--- config.mk ---
export PLATFORM = asap7
export DESIGN_NAME = ram_port_arbiter_flat
export DESIGN_NICKNAME = d
export VERILOG_FILES = /design/src/rtl/ram_port_arbiter_if.sv /design/src/rtl/ram_port_arbiter.sv /design/src/flat_wrapper.sv
export SDC_FILE = /design/constraint.sdc
export NUM_CORES = 1
export LEC_CHECK = 0
export CAP_MARGIN = 20
export CORE_AREA = 1.2 1.2 13.3 13.5
export CORNER = BC
export CTS_CLUSTER_DIAMETER = 10
export DETAILED_ROUTE_END_ITERATION = 12
export DIE_AREA = 0 0 14.5 14.7
export DONT_BUFFER_PORTS = 1
export GPL_TIMING_DRIVEN = 1
export HOLD_SLACK_MARGIN = 2.0
export PLACE_DENSITY = 0.6
export SYNTH_ARGS = -nofsm -noshare
export SYNTH_HDL_FRONTEND = slang
export SYNTH_SLANG_ARGS = --single-unit
--- constraint.sdc ---
# times in ps, capacitances in fF
create_clock -name CLK -period 240 [get_ports CLK]
set_input_delay 24 -clock CLK [delete_from_list [all_inputs] [get_ports CLK]]
set_output_delay 24 -clock CLK [all_outputs]
set_load 0.5 [all_outputs]
--- src/rtl/ram_port_arbiter_if.sv ---
// ram_port_arbiter_if
//   Bus bundle between the three RAM masters (loader, Euler, Step) and the
//   RAM port arbiter, plus the arbiter's RAM-facing outputs.
//
//   Master-side signals (packed, master i at [i*W +: W]):
//     REQ, M_WR_EN        per-master request / write enable
//     M_ADDR_RD_A/RD_B/WR per-master addresses
//     M_DATA_WR           per-master write data
//     GNT                 one-hot registered grant back to the masters
//   RAM-side signals:
//     RAM_WR_Enable, RAM_Address_RD_A/RD_B/WR, RAM_Data_WR
//
//   modport master : the requester side (drives requests, observes grant/RAM)
//   modport slave  : the arbiter
`timescale 1ns/1ps

interface ram_port_arbiter_if #(
    parameter int ADDRESS_WIDTH = 13,
    parameter int DATA_WIDTH    = 64,
    parameter int N_MASTERS     = 3
);
    logic [N_MASTERS-1:0]               REQ;
    logic [N_MASTERS-1:0]               GNT;
    logic [N_MASTERS-1:0]               M_WR_EN;
    logic [N_MASTERS*ADDRESS_WIDTH-1:0] M_ADDR_RD_A;
    logic [N_MASTERS*ADDRESS_WIDTH-1:0] M_ADDR_RD_B;
    logic [N_MASTERS*ADDRESS_WIDTH-1:0] M_ADDR_WR;
    logic [N_MASTERS*DATA_WIDTH-1:0]    M_DATA_WR;

    logic                               RAM_WR_Enable;
    logic [ADDRESS_WIDTH-1:0]           RAM_Address_RD_A;
    logic [ADDRESS_WIDTH-1:0]           RAM_Address_RD_B;
    logic [ADDRESS_WIDTH-1:0]           RAM_Address_WR;
    logic [DATA_WIDTH-1:0]              RAM_Data_WR;

    modport master (
        output REQ, M_WR_EN, M_ADDR_RD_A, M_ADDR_RD_B, M_ADDR_WR, M_DATA_WR,
        input  GNT, RAM_WR_Enable, RAM_Address_RD_A, RAM_Address_RD_B,
               RAM_Address_WR, RAM_Data_WR
    );

    modport slave (
        input  REQ, M_WR_EN, M_ADDR_RD_A, M_ADDR_RD_B, M_ADDR_WR, M_DATA_WR,
        output GNT, RAM_WR_Enable, RAM_Address_RD_A, RAM_Address_RD_B,
               RAM_Address_WR, RAM_Data_WR
    );
endinterface

--- src/rtl/ram_port_arbiter.sv ---
// ram_port_arbiter
//   Shares the single RAM (read ports A/B and one write port) between three
//   masters: 0 = interface loader, 1 = Euler, 2 = Step. Round-robin grant with
//   ownership lock: the granted master keeps the RAM until it drops REQ.
//   After each tenancy one dead TURN cycle drives zero onto the RAM so a write
//   from the old owner can never land in the new owner's tenancy.
//
//   Ports:
//     CLK        in   rising-edge clock
//     RST_N      in   asynchronous active-low reset
//     bus        slave modport of ram_port_arbiter_if (requests, grant,
//                per-master addresses/data, muxed RAM outputs)
//     Arb_Error  out  sticky grant-timeout flag
//
//   Optional feature (macro RAM_ARB_TIMEOUT_EN):
//     defined     -> 13-bit hold counter; an owner holding the RAM for
//                    MAX_HOLD cycles is forced off and Arb_Error is set
//                    (sticky until reset).
//     not defined -> ownership is unbounded and Arb_Error is tied 0.
`timescale 1ns/1ps

module ram_port_arbiter #(
    parameter int ADDRESS_WIDTH = 13,
    parameter int DATA_WIDTH    = 64,
    parameter int N_MASTERS     = 3,
    parameter int MAX_HOLD      = 4096
) (
    input  logic                  CLK,
    input  logic                  RST_N,
    ram_port_arbiter_if.slave     bus,
    output logic                  Arb_Error
);

    // The round-robin pick and the 2-bit owner encoding assume three masters;
    // the hold counter is 13 bits wide.
    if (N_MASTERS != 3) begin : g_bad_n_masters
        $error("ram_port_arbiter supports exactly 3 masters");
    end
    if (MAX_HOLD < 1 || MAX_HOLD > 8192) begin : g_bad_max_hold
        $error("ram_port_arbiter MAX_HOLD must be in 1..8192");
    end

    typedef enum logic [1:0] {
        S_IDLE = 2'd0,
        S_OWN  = 2'd1,
        S_TURN = 2'd2
    } state_t;

    // Owner code 3 means "nobody owns the RAM".
    localparam logic [1:0] OWNER_NONE = 2'd3;

    state_t               state_q, state_d;
    logic [N_MASTERS-1:0] gnt_q, gnt_d;
    logic [1:0]           owner_q, owner_d;
    logic [1:0]           last_q, last_d;
    logic [1:0]           pick;
    logic                 timeout_hit;

    // First requester after 'last' in the order last+1, last+2, last+3 (mod 3).
    // Scanning from the farthest candidate to the nearest lets the nearest win.
    function automatic logic [1:0] rr_pick(input logic [N_MASTERS-1:0] req,
                                           input logic [1:0]           last);
        logic [2:0] s;
        logic [1:0] sel;
        sel = OWNER_NONE;
        for (int k = 3; k >= 1; k--) begin
            s = 3'(last) + 3'(k);
            if (s >= 3'd3) s = s - 3'd3;
            if (req[s[1:0]]) sel = s[1:0];
        end
        return sel;
    endfunction

    assign pick = rr_pick(bus.REQ, last_q);

    // ------------------------------------------------------------------
    // Optional grant timeout
    // ------------------------------------------------------------------
`ifdef RAM_ARB_TIMEOUT_EN
    localparam logic [12:0] HOLD_LAST = 13'(MAX_HOLD - 1);

    logic [12:0] hold_q, hold_d;
    logic        arb_err_q, arb_err_d;

    // Counter is zero outside OWN, so it is already cleared on entry to OWN.
    // Matching HOLD_LAST means this is the MAX_HOLD-th OWN cycle.
    assign timeout_hit = (state_q == S_OWN) && bus.REQ[owner_q] && (hold_q == HOLD_LAST);

    always_comb begin
        hold_d    = (state_q == S_OWN) ? hold_q + 13'd1 : 13'd0;
        arb_err_d = arb_err_q | timeout_hit;
    end

    always_ff @(posedge CLK or negedge RST_N) begin
        if (!RST_N) begin
            hold_q    <= 13'd0;
            arb_err_q <= 1'b0;
        end else begin
            hold_q    <= hold_d;
            arb_err_q <= arb_err_d;
        end
    end

    assign Arb_Error = arb_err_q;
`else
    assign timeout_hit = 1'b0;
    assign Arb_Error   = 1'b0;
`endif

    // ------------------------------------------------------------------
    // State register
    // ------------------------------------------------------------------
    always_ff @(posedge CLK or negedge RST_N) begin
        if (!RST_N) begin
            state_q <= S_IDLE;
            gnt_q   <= '0;
            owner_q <= OWNER_NONE;
            last_q  <= 2'd2;
        end else begin
            state_q <= state_d;
            gnt_q   <= gnt_d;
            owner_q <= owner_d;
            last_q  <= last_d;
        end
    end

    // ------------------------------------------------------------------
    // Next-state logic (grant is registered, so it is computed here)
    // ------------------------------------------------------------------
    always_comb begin
        state_d = state_q;
        gnt_d   = gnt_q;
        owner_d = owner_q;
        last_d  = last_q;
        unique case (state_q)
            S_IDLE: begin
                if (|bus.REQ) begin
                    gnt_d       = '0;
                    gnt_d[pick] = 1'b1;
                    owner_d     = pick;
                    state_d     = S_OWN;
                end
            end
            S_OWN: begin
                // No preemption: only the owner's own request (or a timeout)
                // ends the tenancy.
                if (!bus.REQ[owner_q] || timeout_hit) begin
                    gnt_d   = '0;
                    last_d  = owner_q;
                    owner_d = OWNER_NONE;
                    state_d = S_TURN;
                end
            end
            S_TURN: begin
                state_d = S_IDLE;
            end
            default: begin
                gnt_d   = '0;
                owner_d = OWNER_NONE;
                state_d = S_IDLE;
            end
        endcase
    end

    // ------------------------------------------------------------------
    // Outputs: combinational mux from the owner register, zero otherwise
    // ------------------------------------------------------------------
    assign bus.GNT = gnt_q;

    always_comb begin
        bus.RAM_WR_Enable    = 1'b0;
        bus.RAM_Address_RD_A = '0;
        bus.RAM_Address_RD_B = '0;
        bus.RAM_Address_WR   = '0;
        bus.RAM_Data_WR      = '0;
        if (state_q == S_OWN && owner_q != OWNER_NONE) begin
            bus.RAM_WR_Enable    = bus.M_WR_EN[owner_q];
            bus.RAM_Address_RD_A = bus.M_ADDR_RD_A[int'(owner_q)*ADDRESS_WIDTH +: ADDRESS_WIDTH];
            bus.RAM_Address_RD_B = bus.M_ADDR_RD_B[int'(owner_q)*ADDRESS_WIDTH +: ADDRESS_WIDTH];
            bus.RAM_Address_WR   = bus.M_ADDR_WR[int'(owner_q)*ADDRESS_WIDTH +: ADDRESS_WIDTH];
            bus.RAM_Data_WR      = bus.M_DATA_WR[int'(owner_q)*DATA_WIDTH +: DATA_WIDTH];
        end
    end

endmodule

--- src/flat_wrapper.sv ---
// flat-port wrapper written by rule: the top's interface ports become plain ports
module ram_port_arbiter_flat 
#(
    parameter int ADDRESS_WIDTH = 13,
    parameter int DATA_WIDTH    = 64,
    parameter int N_MASTERS     = 3,
    parameter int MAX_HOLD      = 4096
)
  (CLK, RST_N, Arb_Error, bus_REQ, bus_M_WR_EN, bus_M_ADDR_RD_A, bus_M_ADDR_RD_B, bus_M_ADDR_WR, bus_M_DATA_WR, bus_GNT, bus_RAM_WR_Enable, bus_RAM_Address_RD_A, bus_RAM_Address_RD_B, bus_RAM_Address_WR, bus_RAM_Data_WR);
  ram_port_arbiter_if #(.ADDRESS_WIDTH(ADDRESS_WIDTH), .DATA_WIDTH(DATA_WIDTH), .N_MASTERS(N_MASTERS)) bus_i ();
  input  logic CLK;
  input  logic RST_N;
  output logic Arb_Error;
  input wire logic [$bits(bus_i.REQ)-1:0] bus_REQ;
  input wire logic [$bits(bus_i.M_WR_EN)-1:0] bus_M_WR_EN;
  input wire logic [$bits(bus_i.M_ADDR_RD_A)-1:0] bus_M_ADDR_RD_A;
  input wire logic [$bits(bus_i.M_ADDR_RD_B)-1:0] bus_M_ADDR_RD_B;
  input wire logic [$bits(bus_i.M_ADDR_WR)-1:0] bus_M_ADDR_WR;
  input wire logic [$bits(bus_i.M_DATA_WR)-1:0] bus_M_DATA_WR;
  output wire logic [$bits(bus_i.GNT)-1:0] bus_GNT;
  output wire logic [$bits(bus_i.RAM_WR_Enable)-1:0] bus_RAM_WR_Enable;
  output wire logic [$bits(bus_i.RAM_Address_RD_A)-1:0] bus_RAM_Address_RD_A;
  output wire logic [$bits(bus_i.RAM_Address_RD_B)-1:0] bus_RAM_Address_RD_B;
  output wire logic [$bits(bus_i.RAM_Address_WR)-1:0] bus_RAM_Address_WR;
  output wire logic [$bits(bus_i.RAM_Data_WR)-1:0] bus_RAM_Data_WR;
  assign bus_i.REQ = bus_REQ;
  assign bus_i.M_WR_EN = bus_M_WR_EN;
  assign bus_i.M_ADDR_RD_A = bus_M_ADDR_RD_A;
  assign bus_i.M_ADDR_RD_B = bus_M_ADDR_RD_B;
  assign bus_i.M_ADDR_WR = bus_M_ADDR_WR;
  assign bus_i.M_DATA_WR = bus_M_DATA_WR;
  assign bus_GNT = bus_i.GNT;
  assign bus_RAM_WR_Enable = bus_i.RAM_WR_Enable;
  assign bus_RAM_Address_RD_A = bus_i.RAM_Address_RD_A;
  assign bus_RAM_Address_RD_B = bus_i.RAM_Address_RD_B;
  assign bus_RAM_Address_WR = bus_i.RAM_Address_WR;
  assign bus_RAM_Data_WR = bus_i.RAM_Data_WR;
  ram_port_arbiter #(.ADDRESS_WIDTH(ADDRESS_WIDTH), .DATA_WIDTH(DATA_WIDTH), .N_MASTERS(N_MASTERS), .MAX_HOLD(MAX_HOLD)) u_core (.CLK(CLK), .RST_N(RST_N), .bus(bus_i), .Arb_Error(Arb_Error));
endmodule
==> load_flow_metrics.sql, run 1 <==
INSERT INTO impl_metrics (metric_group, metric, value, unit) VALUES
('status', 'outcome', 'finished with violations', ''),
('status', 'violations', 'negative setup slack', ''),
('clocking', 'clkLatencyLatePin', '35', 'ps'),
('sta', 'final_period_minus_worst_setup_slack', '294.5', 'ps'),
('detailed_routing', 'route.vias.total', '5184', ''),
('detailed_routing', 'post-route-drc-count', '0', ''),
('detailed_routing', 'drt_pre_antenna_iters', '4', ''),
('floorplan', 'die_area', '213.2', 'sq um'),
('clocking', 'max-clock-path-buffers', '2', ''),
('yosys', 'netlist-cell-type-count', '27', ''),
('finish', 'nFillCells', '699', ''),
('sta', 'final.period_utilization', '122.7', '%'),
('yosys', 'synthAdderAreaFrac', '0', '%'),
('worst_setup_path', 'timing.critical_path.arrival', '270', 'ps'),
('min_path', 'timing.hold.worst.class', 'input pin to register', ''),
('worst_setup_path', 'critPathKind', 'register to primary output', ''),
('finish', 'diodes', '0', ''),
('sta', 'timing.final.ws_setup', '-54.46', 'ps'),
('sta', 'timing.clock.skew', '1.114', 'ps'),
('yosys', 'asyncSetResetFlopFracSynth', '100.0', '%'),
('detailed_routing', 'detailedRoute.firstIterationViolations', '181', ''),
('floorplan', 'fp.dieH', '14.70', 'microns'),
('sta', 'rsz0062_at_grt', 'yes', ''),
('sta', 'achievable-frequency', '3.396', 'GHz'),
('yosys', 'synth.yosys.warnings', '1', ''),
('yosys', 'synth.largest_area_cell', 'AND2x2_ASAP7_75t_R', ''),
('run', 'cap_violations', '0', ''),
('yosys', 'ys_ff_latch', '9', ''),
('yosys', 'post_synth_most_frequent_cells', '200 x AND2x2_ASAP7_75t_R, 108 x AO21x1_ASAP7_75t_R, 104 x AO22x1_ASAP7_75t_R, 41 x BUFx2_ASAP7_75t_R, 15 x BUFx3_ASAP7_75t_R', ''),
('yosys', 'netlist_instances', '527', ''),
('finish', 'final_core_utilization', '40.53', '%'),
('yosys', 'synth_compound_area_share', '46.41', '%'),
('sta', 'finalHoldViolCount', '0', ''),
('yosys', 'synth.avg_cell_area', '0.1021', 'sq um'),
('grt', 'grt_max_degree', '109', ''),
('detailed_routing', 'via_per_inst', '8.640', ''),
('finish', 'fraction_of_layout_instances_using_a_drive_strength_above_1', '50.98', '%'),
('sta', 'finalMaxSlewViolations', '0', ''),
('yosys', 'yosys.area_share.xor_xnor', '0', '%'),
('worst_setup_path', 'critical_path.startpoint', 'u_core.owner_q[0]$_DFFE_PN1P_', ''),
('yosys', 'largest_family_of_logic_cells_by_synthesized_area', 'compound AO/OA/AOI/OAI gates', ''),
('floorplan', 'std_cell_rows', '45', ''),
('worst_setup_path', 'ff2ff_setup_slack', '17', 'ps'),
('yosys', 'syn_area', '53.79', 'sq um'),
('finish', 'layout-area-overhead-vs-synth', '10.25', '%'),
('yosys', 'synth_simple_gate_area_share', '37.33', '%'),
('sta', 'fin_tns_setup', '-2521', 'ps'),
('worst_setup_path', 'worstReg2RegEnd', 'u_core.last_q[0]$_DFFE_PN0P_', ''),
('floorplan', 'num_io_pins', '425', ''),
('worst_setup_path', 'critical_path.max_fanout', '108', ''),
('detailed_routing', 'routedLengthm2', '622', 'microns'),
('yosys', 'most_common_cell_in_the_synthesized_netlist', 'AND2x2_ASAP7_75t_R', ''),
('sta', 'worst_margin_pin_slew', '268.4', 'ps'),
('floorplan', 'start_util', '36.76', '%'),
('finish', 'layout.nets', '828', ''),
('sta', 'setup_viol', '71', ''),
('sta', 'timing.max_slew.rel_slack', '16.12', '%'),
('worst_setup_path', 'kind_of_capture_point_of_the_worst_setup_path', 'primary output', ''),
('worst_setup_path', 'worstPathRequired', '216', 'ps'),
('clocking', 'htree_levels', '1', ''),
('grt', 'grt_usage', '9.840', '%'),
('detailed_routing', 'route.m3.wl', '805', 'microns'),
('place', 'globalplace.congestion', '0.5757', ''),
('power', 'p_leak', '40.19', 'nW'),
('clocking', 'clk_transition_reported_paths', '11', 'ps'),
('clocking', 'tritoncts_clock_tree', 'built', ''),
('clocking', 'cts-buffers-inserted', '3', ''),
('place', 'post_detailed_placement_half_perimeter_wirelength', '1.572', 'mm'),
('clocking', 'cts.sink_count', '9', ''),
('worst_setup_path', 'reg2reg_from', 'u_core.owner_q[0]$_DFFE_PN1P_', ''),
('grt', 'grt_overflow', '0', '');
-- repair_timing --
item / in CTS / in global routing
hold buffers: 4 / 0
pin swaps: 0 / 39
gates cloned: 0 / 9
resized for setup: 0 / 68
setup buffers: 1 / 10
endpoints found under the setup margin: 41 / 79
hold endpoints to repair: 9 / 0
-- worst max-delay path by stage --
stage                                                to
after floorplan                     bus_RAM_Data_WR[34]
after global placement    u_core.owner_q[0]$_DFFE_PN1P_
after CTS                       bus_RAM_Address_RD_A[8]
after detailed placement  u_core.bus.GNT[0]$_DFFE_PN0P_
final                            bus_RAM_Address_WR[12]
after global routing                bus_RAM_Data_WR[10]
-- cell type report --
type / count / area (sq um) / share of cell area (%)
Inverter: 8 / 0.4520 / 0.7622
Multi-Input combinational cell: 448 / 47.20 / 79.59
Tie cell: 10 / 0.4374 / 0.7376
Tap cell: 90 / 2.624 / 4.426
Timing Repair Buffer: 31 / 4.797 / 8.089
Sequential cell: 9 / 3.412 / 5.754
Clock buffer: 4 / 0.3791 / 0.6393
-- power by group --
group          total [W]  leakage, nW  internal [W]  switching [W]
Combinational    0.00142         38.9      0.000769       0.000648
Clock          0.0000564        0.272     0.0000351      0.0000213
Sequential      0.000117         1.05     0.0000890      0.0000282
Total            0.00159         40.2      0.000893       0.000698
-- layer usage --
| metal | vias to the layer above | track usage [%] |
|---|---|---|
| M3 | 658 | 17.48 |
| M7 | - | 0 |
| M4 | 215 | 7.471 |
| M1 | 1812 | - |
| M5 | 0 | 4.929 |
| M6 | 0 | 0 |
| M2 | 2499 | 18.85 |
-- sequential cells by signal, indices dropped and copies added, names as in the netlist --
register and cells:
u_core.state_q 2, u_core.last_q 2, u_core.bus.GNT 3, u_core.owner_q 2
-- per-stage QoR --
stage               instances  setup WS [ps]  cell area, sq um  total power, W  hold slack [ps]
floorplan                 535          58.31             54.14        0.001279           -1.792
global placement          573          32.20             53.25        0.001275            2.515
detailed placement        573          29.29             53.25        0.001294            3.246
CTS                       582          1.080             54.06        0.001360            7.425
global route              600         -17.11             59.30        0.001644            7.465
finish                    600         -54.46             59.30        0.001591            8.246
-- placed cells by master, fill, tap and decap left out --
cell type / n
AO22x2_ASAP7_75t_R: 8
NOR2x2_ASAP7_75t_R: 1
BUFx3_ASAP7_75t_R: 8
BUFx4f_ASAP7_75t_R: 3
INVx8_ASAP7_75t_R: 1
AND4x1_ASAP7_75t_R: 1
AOI22x1_ASAP7_75t_R: 1
OR4x1_ASAP7_75t_R: 1
BUFx10_ASAP7_75t_R: 1
TIEHIx1_ASAP7_75t_R: 9
OR2x2_ASAP7_75t_R: 1
BUFx12f_ASAP7_75t_R: 4
TIELOx1_ASAP7_75t_R: 1
AO22x1_ASAP7_75t_R: 100
OA211x2_ASAP7_75t_R: 2
INVx1_ASAP7_75t_R: 7
AO21x2_ASAP7_75t_R: 1
BUFx6f_ASAP7_75t_R: 7
DFFASRHQNx1_ASAP7_75t_R: 9
AND2x2_ASAP7_75t_R: 164
BUFx2_ASAP7_75t_R: 5
AND3x1_ASAP7_75t_R: 3
AOI21x1_ASAP7_75t_R: 4
AO21x1_ASAP7_75t_R: 108
OA21x2_ASAP7_75t_R: 1
BUFx24_ASAP7_75t_R: 1
BUFx4_ASAP7_75t_R: 4
AND2x4_ASAP7_75t_R: 46
NAND3x1_ASAP7_75t_R: 1
OAI21x1_ASAP7_75t_R: 2
NAND2x1_ASAP7_75t_R: 3
BUFx16f_ASAP7_75t_R: 2
-- logic make-up (layout without fill, tap and decap cells) --
group | Yosys count | after routing
buffers and inverters | 68 | 43
flip-flops | 9 | 9
other | 2 | 10
AO/OA/AOI/OAI | 227 | 227
AND/OR/NAND/NOR | 221 | 221
-- worst max-delay path, stage by stage, from the launching register on --
cell and delay [ps]:
DFFASRHQNx1_ASAP7_75t_R 53, BUFx6f_ASAP7_75t_R 28, AO22x1_ASAP7_75t_R 53, AND2x2_ASAP7_75t_R 17
(Power assumes the default switching activity.)
==> run 2: changes to the inputs <==
--- a/config.mk
+++ b/config.mk
@@ -6,7 +6,7 @@
 export NUM_CORES = 1
 export LEC_CHECK = 0
 export CAP_MARGIN = 20
-export CORE_AREA = 1.2 1.2 13.3 13.5
+export CORE_AREA = 1 1 13.5 13.7
 export CORNER = BC
 export CTS_CLUSTER_DIAMETER = 10
 export DETAILED_ROUTE_END_ITERATION = 12
@@ -14,7 +14,7 @@
 export DONT_BUFFER_PORTS = 1
 export GPL_TIMING_DRIVEN = 1
 export HOLD_SLACK_MARGIN = 2.0
-export PLACE_DENSITY = 0.6
+export PLACE_DENSITY = 0.57
 export SYNTH_ARGS = -nofsm -noshare
 export SYNTH_HDL_FRONTEND = slang
 export SYNTH_SLANG_ARGS = --single-unit
==> load_flow_metrics.sql, run 2 (synthesis results as in run 1) <==
INSERT INTO impl_metrics (metric_group, metric, value, unit) VALUES
('status', 'outcome', 'finished with violations', ''),
('status', 'violations', 'negative setup slack', ''),
('run', 'cap_violations', '0', ''),
('worst_setup_path', 'critical_path.max_fanout', '49', ''),
('power', 'p_switching', '0.0006888', 'W'),
('sta', 'timing.clock.skew', '1.001', 'ps'),
('grt', 'grt_max_degree', '88', ''),
('power', 'power.share.sequential', '7.3', '%'),
('power', 'p_total', '0.001547', 'W'),
('floorplan', 'width_of_the_die', '14.50', 'microns'),
('finish', 'diodes', '0', ''),
('detailed_routing', 'route.vias.total', '5105', ''),
('floorplan', 'die_area', '213.2', 'sq um'),
('floorplan', 'num_io_pins', '425', ''),
('power', 'power_density_relative_to_cell_area', '26430', 'nW/um^2'),
('floorplan', 'fp.dieH', '14.70', 'microns'),
('clocking', 'clock_tree.root_cell', 'BUFx4_ASAP7_75t_R', ''),
('detailed_routing', 'dr_wl_m4', '386', 'microns'),
('sta', 'timing.max_slew.rel_slack', '44.71', '%'),
('place', 'detailedPlace.worstSlack', '15.96', 'ps'),
('sta', 'final.period_utilization', '104.6', '%'),
('clocking', 'htree_levels', '1', ''),
('power', 'intPower', '0.0008585', 'W'),
('grt', 'grt_pass1_vias', '4826', ''),
('place', 'globalplace.congestion', '0.5866', ''),
('sta', 'finalHoldViolCount', '0', ''),
('place', 'post_detailed_placement_half_perimeter_wirelength', '1.549', 'mm'),
('worst_setup_path', 'timing.critical_path.arrival', '227', 'ps'),
('power', 'p_clk_share', '3.6', '%'),
('sta', 'timing.final.ws_setup', '-11.15', 'ps'),
('finish', 'layout-area-overhead-vs-synth', '8.863', '%'),
('sta', 'achievable-frequency', '3.982', 'GHz'),
('place', 'buffer_ports.inserted', '0', ''),
('finish', 'layout_commonest_cell', 'AND2x2_ASAP7_75t_R', ''),
('worst_setup_path', 'worstPathRequired', '216', 'ps'),
('detailed_routing', 'route.final.wire_length', '1.928', 'mm'),
('grt', 'grt_overflow', '0', ''),
('min_path', 'timing.hold.worst.class', 'input pin to register', ''),
('power', 'swShare', '44.52', '%'),
('floorplan', 'std_cell_rows', '46', ''),
('detailed_routing', 'detailedRoute.firstIterationViolations', '157', ''),
('clocking', 'clkLatencyLatePin', '35', 'ps'),
('power', 'p_leak', '39.41', 'nW'),
('sta', 'finalMaxSlewViolations', '0', ''),
('grt', 'grt_usage', '9.604', '%'),
('power', 'ir_drop', '6.020', 'mV'),
('place', 'instance_area_after_placement', '53.48', 'sq um'),
('detailed_routing', 'via_per_inst', '8.537', ''),
('sta', 'final_period_minus_worst_setup_slack', '251.1', 'ps'),
('finish', 'number_of_flip_flops_under_the_largest_register_name', '3', ''),
('worst_setup_path', 'kind_of_capture_point_of_the_worst_setup_path', 'primary output', ''),
('detailed_routing', 'route.detailed.wl_per_inst', '3.224', 'microns'),
('detailed_routing', 'post-route-drc-count', '0', ''),
('clocking', 'tritoncts_clock_tree', 'built', ''),
('finish', 'layout.nets', '824', ''),
('finish', 'fraction_of_layout_instances_using_a_drive_strength_above_1', '53.36', '%'),
('sta', 'worst_margin_pin_slew', '176.9', 'ps'),
('finish', 'most-common-layout-cells', '164 x AND2x2_ASAP7_75t_R, 108 x AO21x1_ASAP7_75t_R, 87 x AO22x1_ASAP7_75t_R', ''),
('clocking', 'cts-buffers-inserted', '3', ''),
('grt', 'grt_pass1_wl', '2.649', 'mm'),
('finish', 'final_non_filler_cell_area', '58.55', 'sq um'),
('detailed_routing', 'drt_pre_antenna_iters', '4', ''),
('worst_setup_path', 'worstSetupStartpointType', 'register', ''),
('detailed_routing', 'routedLengthm2', '566', 'microns'),
('finish', 'nFillCells', '743', ''),
('clocking', 'cts.sink_count', '9', ''),
('clocking', 'max-clock-path-buffers', '2', ''),
('worst_setup_path', 'critPathKind', 'register to primary output', ''),
('power', 'comb_power_share', '89.1', '%'),
('sta', 'setup_viol', '49', ''),
('floorplan', 'start_util', '34.72', '%'),
('clocking', 'clk_transition_reported_paths', '11', 'ps'),
('detailed_routing', 'postRouteAntennaNets', '0', ''),
('detailed_routing', 'route.m3.wl', '762', 'microns'),
('sta', 'rsz0062_at_grt', 'yes', ''),
('floorplan', 'core-area', '154.9', 'sq um');
==> run 2: cell types whose count changed in the layout (fill, tap and decap cells not counted), sizes merged <==
cell | previous run | this run
BUF | 35 | 31
==> run 2: final timing paths <==
| path | slack (ps) | from | cells after the start | endpoint |
|---|---|---|---|---|
| setup / recovery | -11 | u_core.owner_q[1]$_DFFE_PN1P_ | 6 | bus_RAM_Data_WR[32] |
| hold / removal | 8 | bus_REQ[1] | 3 | u_core.state_q[1]$_DFFE_PN0P_ |
| setup reg to reg | 35 | u_core.owner_q[1]$_DFFE_PN1P_ | 7 | u_core.bus.GNT[1]$_DFFE_PN0P_ |
| hold reg to reg | 51 | u_core.last_q[0]$_DFFE_PN0P_ | 1 | u_core.last_q[0]$_DFFE_PN0P_ |
| max in group asynchronous | 199 | RST_N | 4 | u_core.bus.GNT[0]$_DFFE_PN0P_ |
| min in group asynchronous | 10 | RST_N | 3 | u_core.last_q[1]$_DFFE_PN1P_ |
==> run 2: through the flow <==
stage,setup TNS (ps),utilization (%),cells,hold slack [ps]
3_5_place_dp,0,34.52,579,0.1986
5_1_grt,-47.98,37.79,598,8.193
4_1_cts,0,35.05,588,7.227
2_1_floorplan,0,-,535,-1.792
3_3_place_gp,0,34.52,579,0.4704
6_report,-265.3,37.79,598,7.967
==> run 2: routing by layer <==
layer	GRT usage, %	vias up	share of wire [%]
M5	5.035	0	11
M6	0	0	0
M4	7.594	212	20
M3	16.90	604	40
M1	-	1804	-
M7	0	-	0
M2	18.15	2485	29
==> run 2: worst max-delay path: stages, from the launching register on <==
cell	delay, ps
DFFASRHQNx1_ASAP7_75t_R	42
BUFx6f_ASAP7_75t_R	19
BUFx12f_ASAP7_75t_R	16
AND2x2_ASAP7_75t_R	34
AO21x1_ASAP7_75t_R	15
AO22x1_ASAP7_75t_R	18
AND2x2_ASAP7_75t_R	15
==> run 2: final cells by class <==
class / count / area, sq um / share of cell area [%]
Multi-Input combinational cell: 448 / 47.39 / 80.93
Clock buffer: 4 / 0.3791 / 0.6474
Tap cell: 92 / 2.683 / 4.582
Sequential cell: 9 / 3.412 / 5.827
Timing Repair Buffer: 27 / 3.835 / 6.549
Tie cell: 10 / 0.4374 / 0.7470
Inverter: 8 / 0.4228 / 0.7221
==> run 2: power groups by stage <==
stage	Combinational (W)	Clock, W	Sequential [W]
floorplan	0.00117	0	0.000107
global placement	0.00117	0	0.000121
finish	0.00138	0.0000557	0.000113
detailed placement	0.00118	0	0.000122
global route	0.00143	0.0000585	0.000115
CTS	0.00120	0.0000559	0.000115
==> run 2: timing repair <==
item | in CTS | in global routing
cloned | 0 | 4
hold buffers | 4 | 0
resized for setup | 0 | 69
pin swaps | 0 | 33
endpoints found under the hold margin | 9 | 0
setup buffers | 1 | 6
endpoints found under the setup margin | 70 | 84
==> run 3: changes to the inputs <==
--- a/config.mk
+++ b/config.mk
@@ -15,6 +15,7 @@
 export GPL_TIMING_DRIVEN = 1
 export HOLD_SLACK_MARGIN = 2.0
 export PLACE_DENSITY = 0.57
+export SETUP_SLACK_MARGIN = 40.0
 export SYNTH_ARGS = -nofsm -noshare
 export SYNTH_HDL_FRONTEND = slang
 export SYNTH_SLANG_ARGS = --single-unit
==> load_flow_metrics.sql, run 3 (synthesis results as in run 1) <==
INSERT INTO impl_metrics (metric_group, metric, value, unit) VALUES
('sta', 'finalMaxSlewViolations', '0', ''),
('sta', 'final_period_minus_worst_setup_slack', '244.1', 'ps'),
('min_path', 'timing.hold.worst.class', 'input pin to register', ''),
('floorplan', 'core-area', '154.9', 'sq um'),
('power', 'p_leak', '41.87', 'nW'),
('finish', 'diodes', '0', ''),
('finish', 'layout_commonest_cell', 'AND2x2_ASAP7_75t_R', ''),
('status', 'violations', 'negative setup slack', ''),
('detailed_routing', 'detailedRoute.firstIterationViolations', '101', ''),
('finish', 'multiInputGateArea', '47.78', 'sq um'),
('sta', 'finalHoldWorstSlack', '7.973', 'ps'),
('worst_setup_path', 'worstPathRequired', '216', 'ps'),
('clocking', 'cts.sink_count', '9', ''),
('grt', 'grtUsagem2', '19.23', '%'),
('finish', 'layout.nets', '833', ''),
('sta', 'rsz0062_at_grt', 'yes', ''),
('sta', 'timing.clock.skew', '0.9371', 'ps'),
('place', 'detailedPlace.worstSlack', '15.96', 'ps'),
('sta', 'setup_viol', '1', ''),
('finish', 'final_core_utilization', '39.06', '%'),
('clocking', 'cts-buffers-inserted', '3', ''),
('sta', 'timing.max_slew.rel_slack', '53.44', '%'),
('finish', 'layout-area-overhead-vs-synth', '12.50', '%'),
('worst_setup_path', 'worstSetupStartpointType', 'register', ''),
('grt', 'grt-busiest-layer', 'M2', ''),
('worst_setup_path', 'timing.critical_path.arrival', '220', 'ps'),
('clocking', 'tritoncts_clock_tree', 'built', ''),
('sta', 'worst_margin_pin_slew', '149.0', 'ps'),
('finish', 'ff_latch_area', '3.412', 'sq um'),
('detailed_routing', 'via_per_inst', '8.511', ''),
('sta', 'fin_tns_setup', '-4.070', 'ps'),
('place', 'instance_area_after_placement', '53.48', 'sq um'),
('worst_setup_path', 'path_buf_inv', '1', ''),
('detailed_routing', 'drt_pre_antenna_iters', '4', ''),
('worst_setup_path', 'kind_of_capture_point_of_the_worst_setup_path', 'primary output', ''),
('clocking', 'htree_levels', '1', ''),
('detailed_routing', 'route.m3.wl', '802', 'microns'),
('clocking', 'max-clock-path-buffers', '2', ''),
('floorplan', 'fp.dieH', '14.70', 'microns'),
('worst_setup_path', 'crit_slowest_cell', 'DFFASRHQNx1_ASAP7_75t_R', ''),
('floorplan', 'width_of_the_die', '14.50', 'microns'),
('power', 'ir_drop', '6.163', 'mV'),
('sta', 'timing.final.ws_setup', '-4.070', 'ps'),
('worst_setup_path', 'slowest_delay', '48', 'ps'),
('worst_setup_path', 'critical_path.max_fanout', '87', ''),
('floorplan', 'start_util', '34.72', '%'),
('grt', 'grt_max_degree', '88', ''),
('detailed_routing', 'route.final.wire_length', '1.993', 'mm'),
('worst_setup_path', 'critPathKind', 'register to primary output', ''),
('detailed_routing', 'routedLengthm2', '588', 'microns'),
('worst_setup_path', 'ff2ff_setup_slack', '45', 'ps'),
('status', 'outcome', 'finished with violations', ''),
('finish', 'fraction_of_layout_instances_using_a_drive_strength_above_1', '53.20', '%'),
('detailed_routing', 'route.detailed.wl_per_inst', '3.283', 'microns'),
('grt', 'grt_overflow', '0', ''),
('grt', 'grt_pass1_wl', '2.734', 'mm'),
('place', 'globalplace.congestion', '0.5866', ''),
('finish', 'final_non_filler_cell_area', '60.51', 'sq um'),
('worst_setup_path', 'path_cells', 'BUFx8 > AO22x2 > AND2x2', ''),
('power', 'power_density_relative_to_cell_area', '26930', 'nW/um^2'),
('grt', 'globalRoutem3Util', '17.72', '%'),
('sta', 'achievable-frequency', '4.097', 'GHz'),
('worst_setup_path', 'cp_top_family', 'flip-flops', ''),
('run', 'cap_violations', '0', ''),
('place', 'post_detailed_placement_half_perimeter_wirelength', '1.549', 'mm'),
('clocking', 'clkLatencyLatePin', '35', 'ps'),
('grt', 'grt_use_m4', '7.538', '%'),
('sta', 'finalHoldViolCount', '0', ''),
('finish', 'most-common-layout-cells', '156 x AND2x2_ASAP7_75t_R, 108 x AO21x1_ASAP7_75t_R, 92 x AO22x1_ASAP7_75t_R', ''),
('sta', 'final.period_utilization', '101.7', '%'),
('clocking', 'clock_tree.root_cell', 'BUFx4_ASAP7_75t_R', ''),
('grt', 'grt_pass1_vias', '4907', ''),
('detailed_routing', 'dr_wl_m4', '390', 'microns'),
('floorplan', 'num_io_pins', '425', ''),
('detailed_routing', 'postRouteAntennaNets', '0', ''),
('finish', 'number_of_flip_flops_under_the_largest_register_name', '3', ''),
('detailed_routing', 'post-route-drc-count', '0', ''),
('floorplan', 'die_area', '213.2', 'sq um'),
('detailed_routing', 'route.vias.total', '5166', ''),
('clocking', 'clk_transition_reported_paths', '11', 'ps'),
('grt', 'grt_usage', '10.01', '%'),
('place', 'buffer_ports.inserted', '0', ''),
('finish', 'nFillCells', '749', ''),
('floorplan', 'std_cell_rows', '46', '');
run 3: changes by cell type in the layout (fill, tap and decap cells not counted), moves of 3 or more:
cell,change
BUFx12f_ASAP7_75t_R,+6
BUFx4f_ASAP7_75t_R,+3
AO22x1_ASAP7_75t_R,+5
AO22x2_ASAP7_75t_R,-5
AND2x4_ASAP7_75t_R,+8
AND2x2_ASAP7_75t_R,-8
run 3: area by class of cell:
cell class                      instances  share of cell area (%)
Multi-Input combinational cell        448                   78.96
Tap cell                               92                   4.434
Inverter                                8                  0.7711
Timing Repair Buffer                   35                   8.699
Sequential cell                         9                   5.639
Clock buffer                            4                  0.6265
Tie cell                               10                  0.7229
Timing Repair inverter                  1                  0.1446
run 3: worst min-delay path: cells and delay by family:
kind / cells / cell delay, ps
AND/OR/NAND/NOR: 1 / 6
AO/OA/AOI/OAI: 2 / 24
run 3: worst paths after layout:
| path | start | endpoint | cells after the start |
|---|---|---|---|
| max in group asynchronous | RST_N | u_core.bus.GNT[0]$_DFFE_PN0P_ | 4 |
| min in group asynchronous | RST_N | u_core.last_q[1]$_DFFE_PN1P_ | 3 |
| hold reg to reg | u_core.last_q[0]$_DFFE_PN0P_ | u_core.last_q[0]$_DFFE_PN0P_ | 1 |
| hold / removal | bus_REQ[1] | u_core.bus.GNT[2]$_DFFE_PN0P_ | 3 |
| setup / recovery | u_core.owner_q[0]$_DFFE_PN1P_ | bus_RAM_Data_WR[6] | 3 |
| setup reg to reg | u_core.owner_q[1]$_DFFE_PN1P_ | u_core.bus.GNT[1]$_DFFE_PN0P_ | 7 |
run 3: repair_timing:
action,in CTS,in global routing
setup endpoints to repair,113,109
resized for setup,58,34
pin swaps,20,29
hold buffers,4,0
setup buffers,3,7
cloned,5,5
hold endpoints to repair,9,0
run 3: power by group:
part           total (W)  leakage, nW  internal, W  switching, W
Clock          0.0000553        0.272    0.0000350     0.0000203
Sequential      0.000114         1.05    0.0000890     0.0000252
Combinational    0.00146         40.5     0.000788      0.000673
Total            0.00163         41.9     0.000912      0.000718
run 3: layer usage:
layer,part of all wire (%),vias up
M2,30,2507
M4,20,216
M1,-,1822
M5,11,0
M6,0,0
M3,40,621
M7,0,-
run 3: stage by stage:
| stage | power, W | std cells |
|---|---|---|
| 2_1_floorplan | 0.001279 | 535 |
| 3_3_place_gp | 0.001288 | 579 |
| 3_5_place_dp | 0.001302 | 579 |
| 4_1_cts | 0.001507 | 595 |
| 5_1_grt | 0.001696 | 607 |
| 6_report | 0.001630 | 607 |
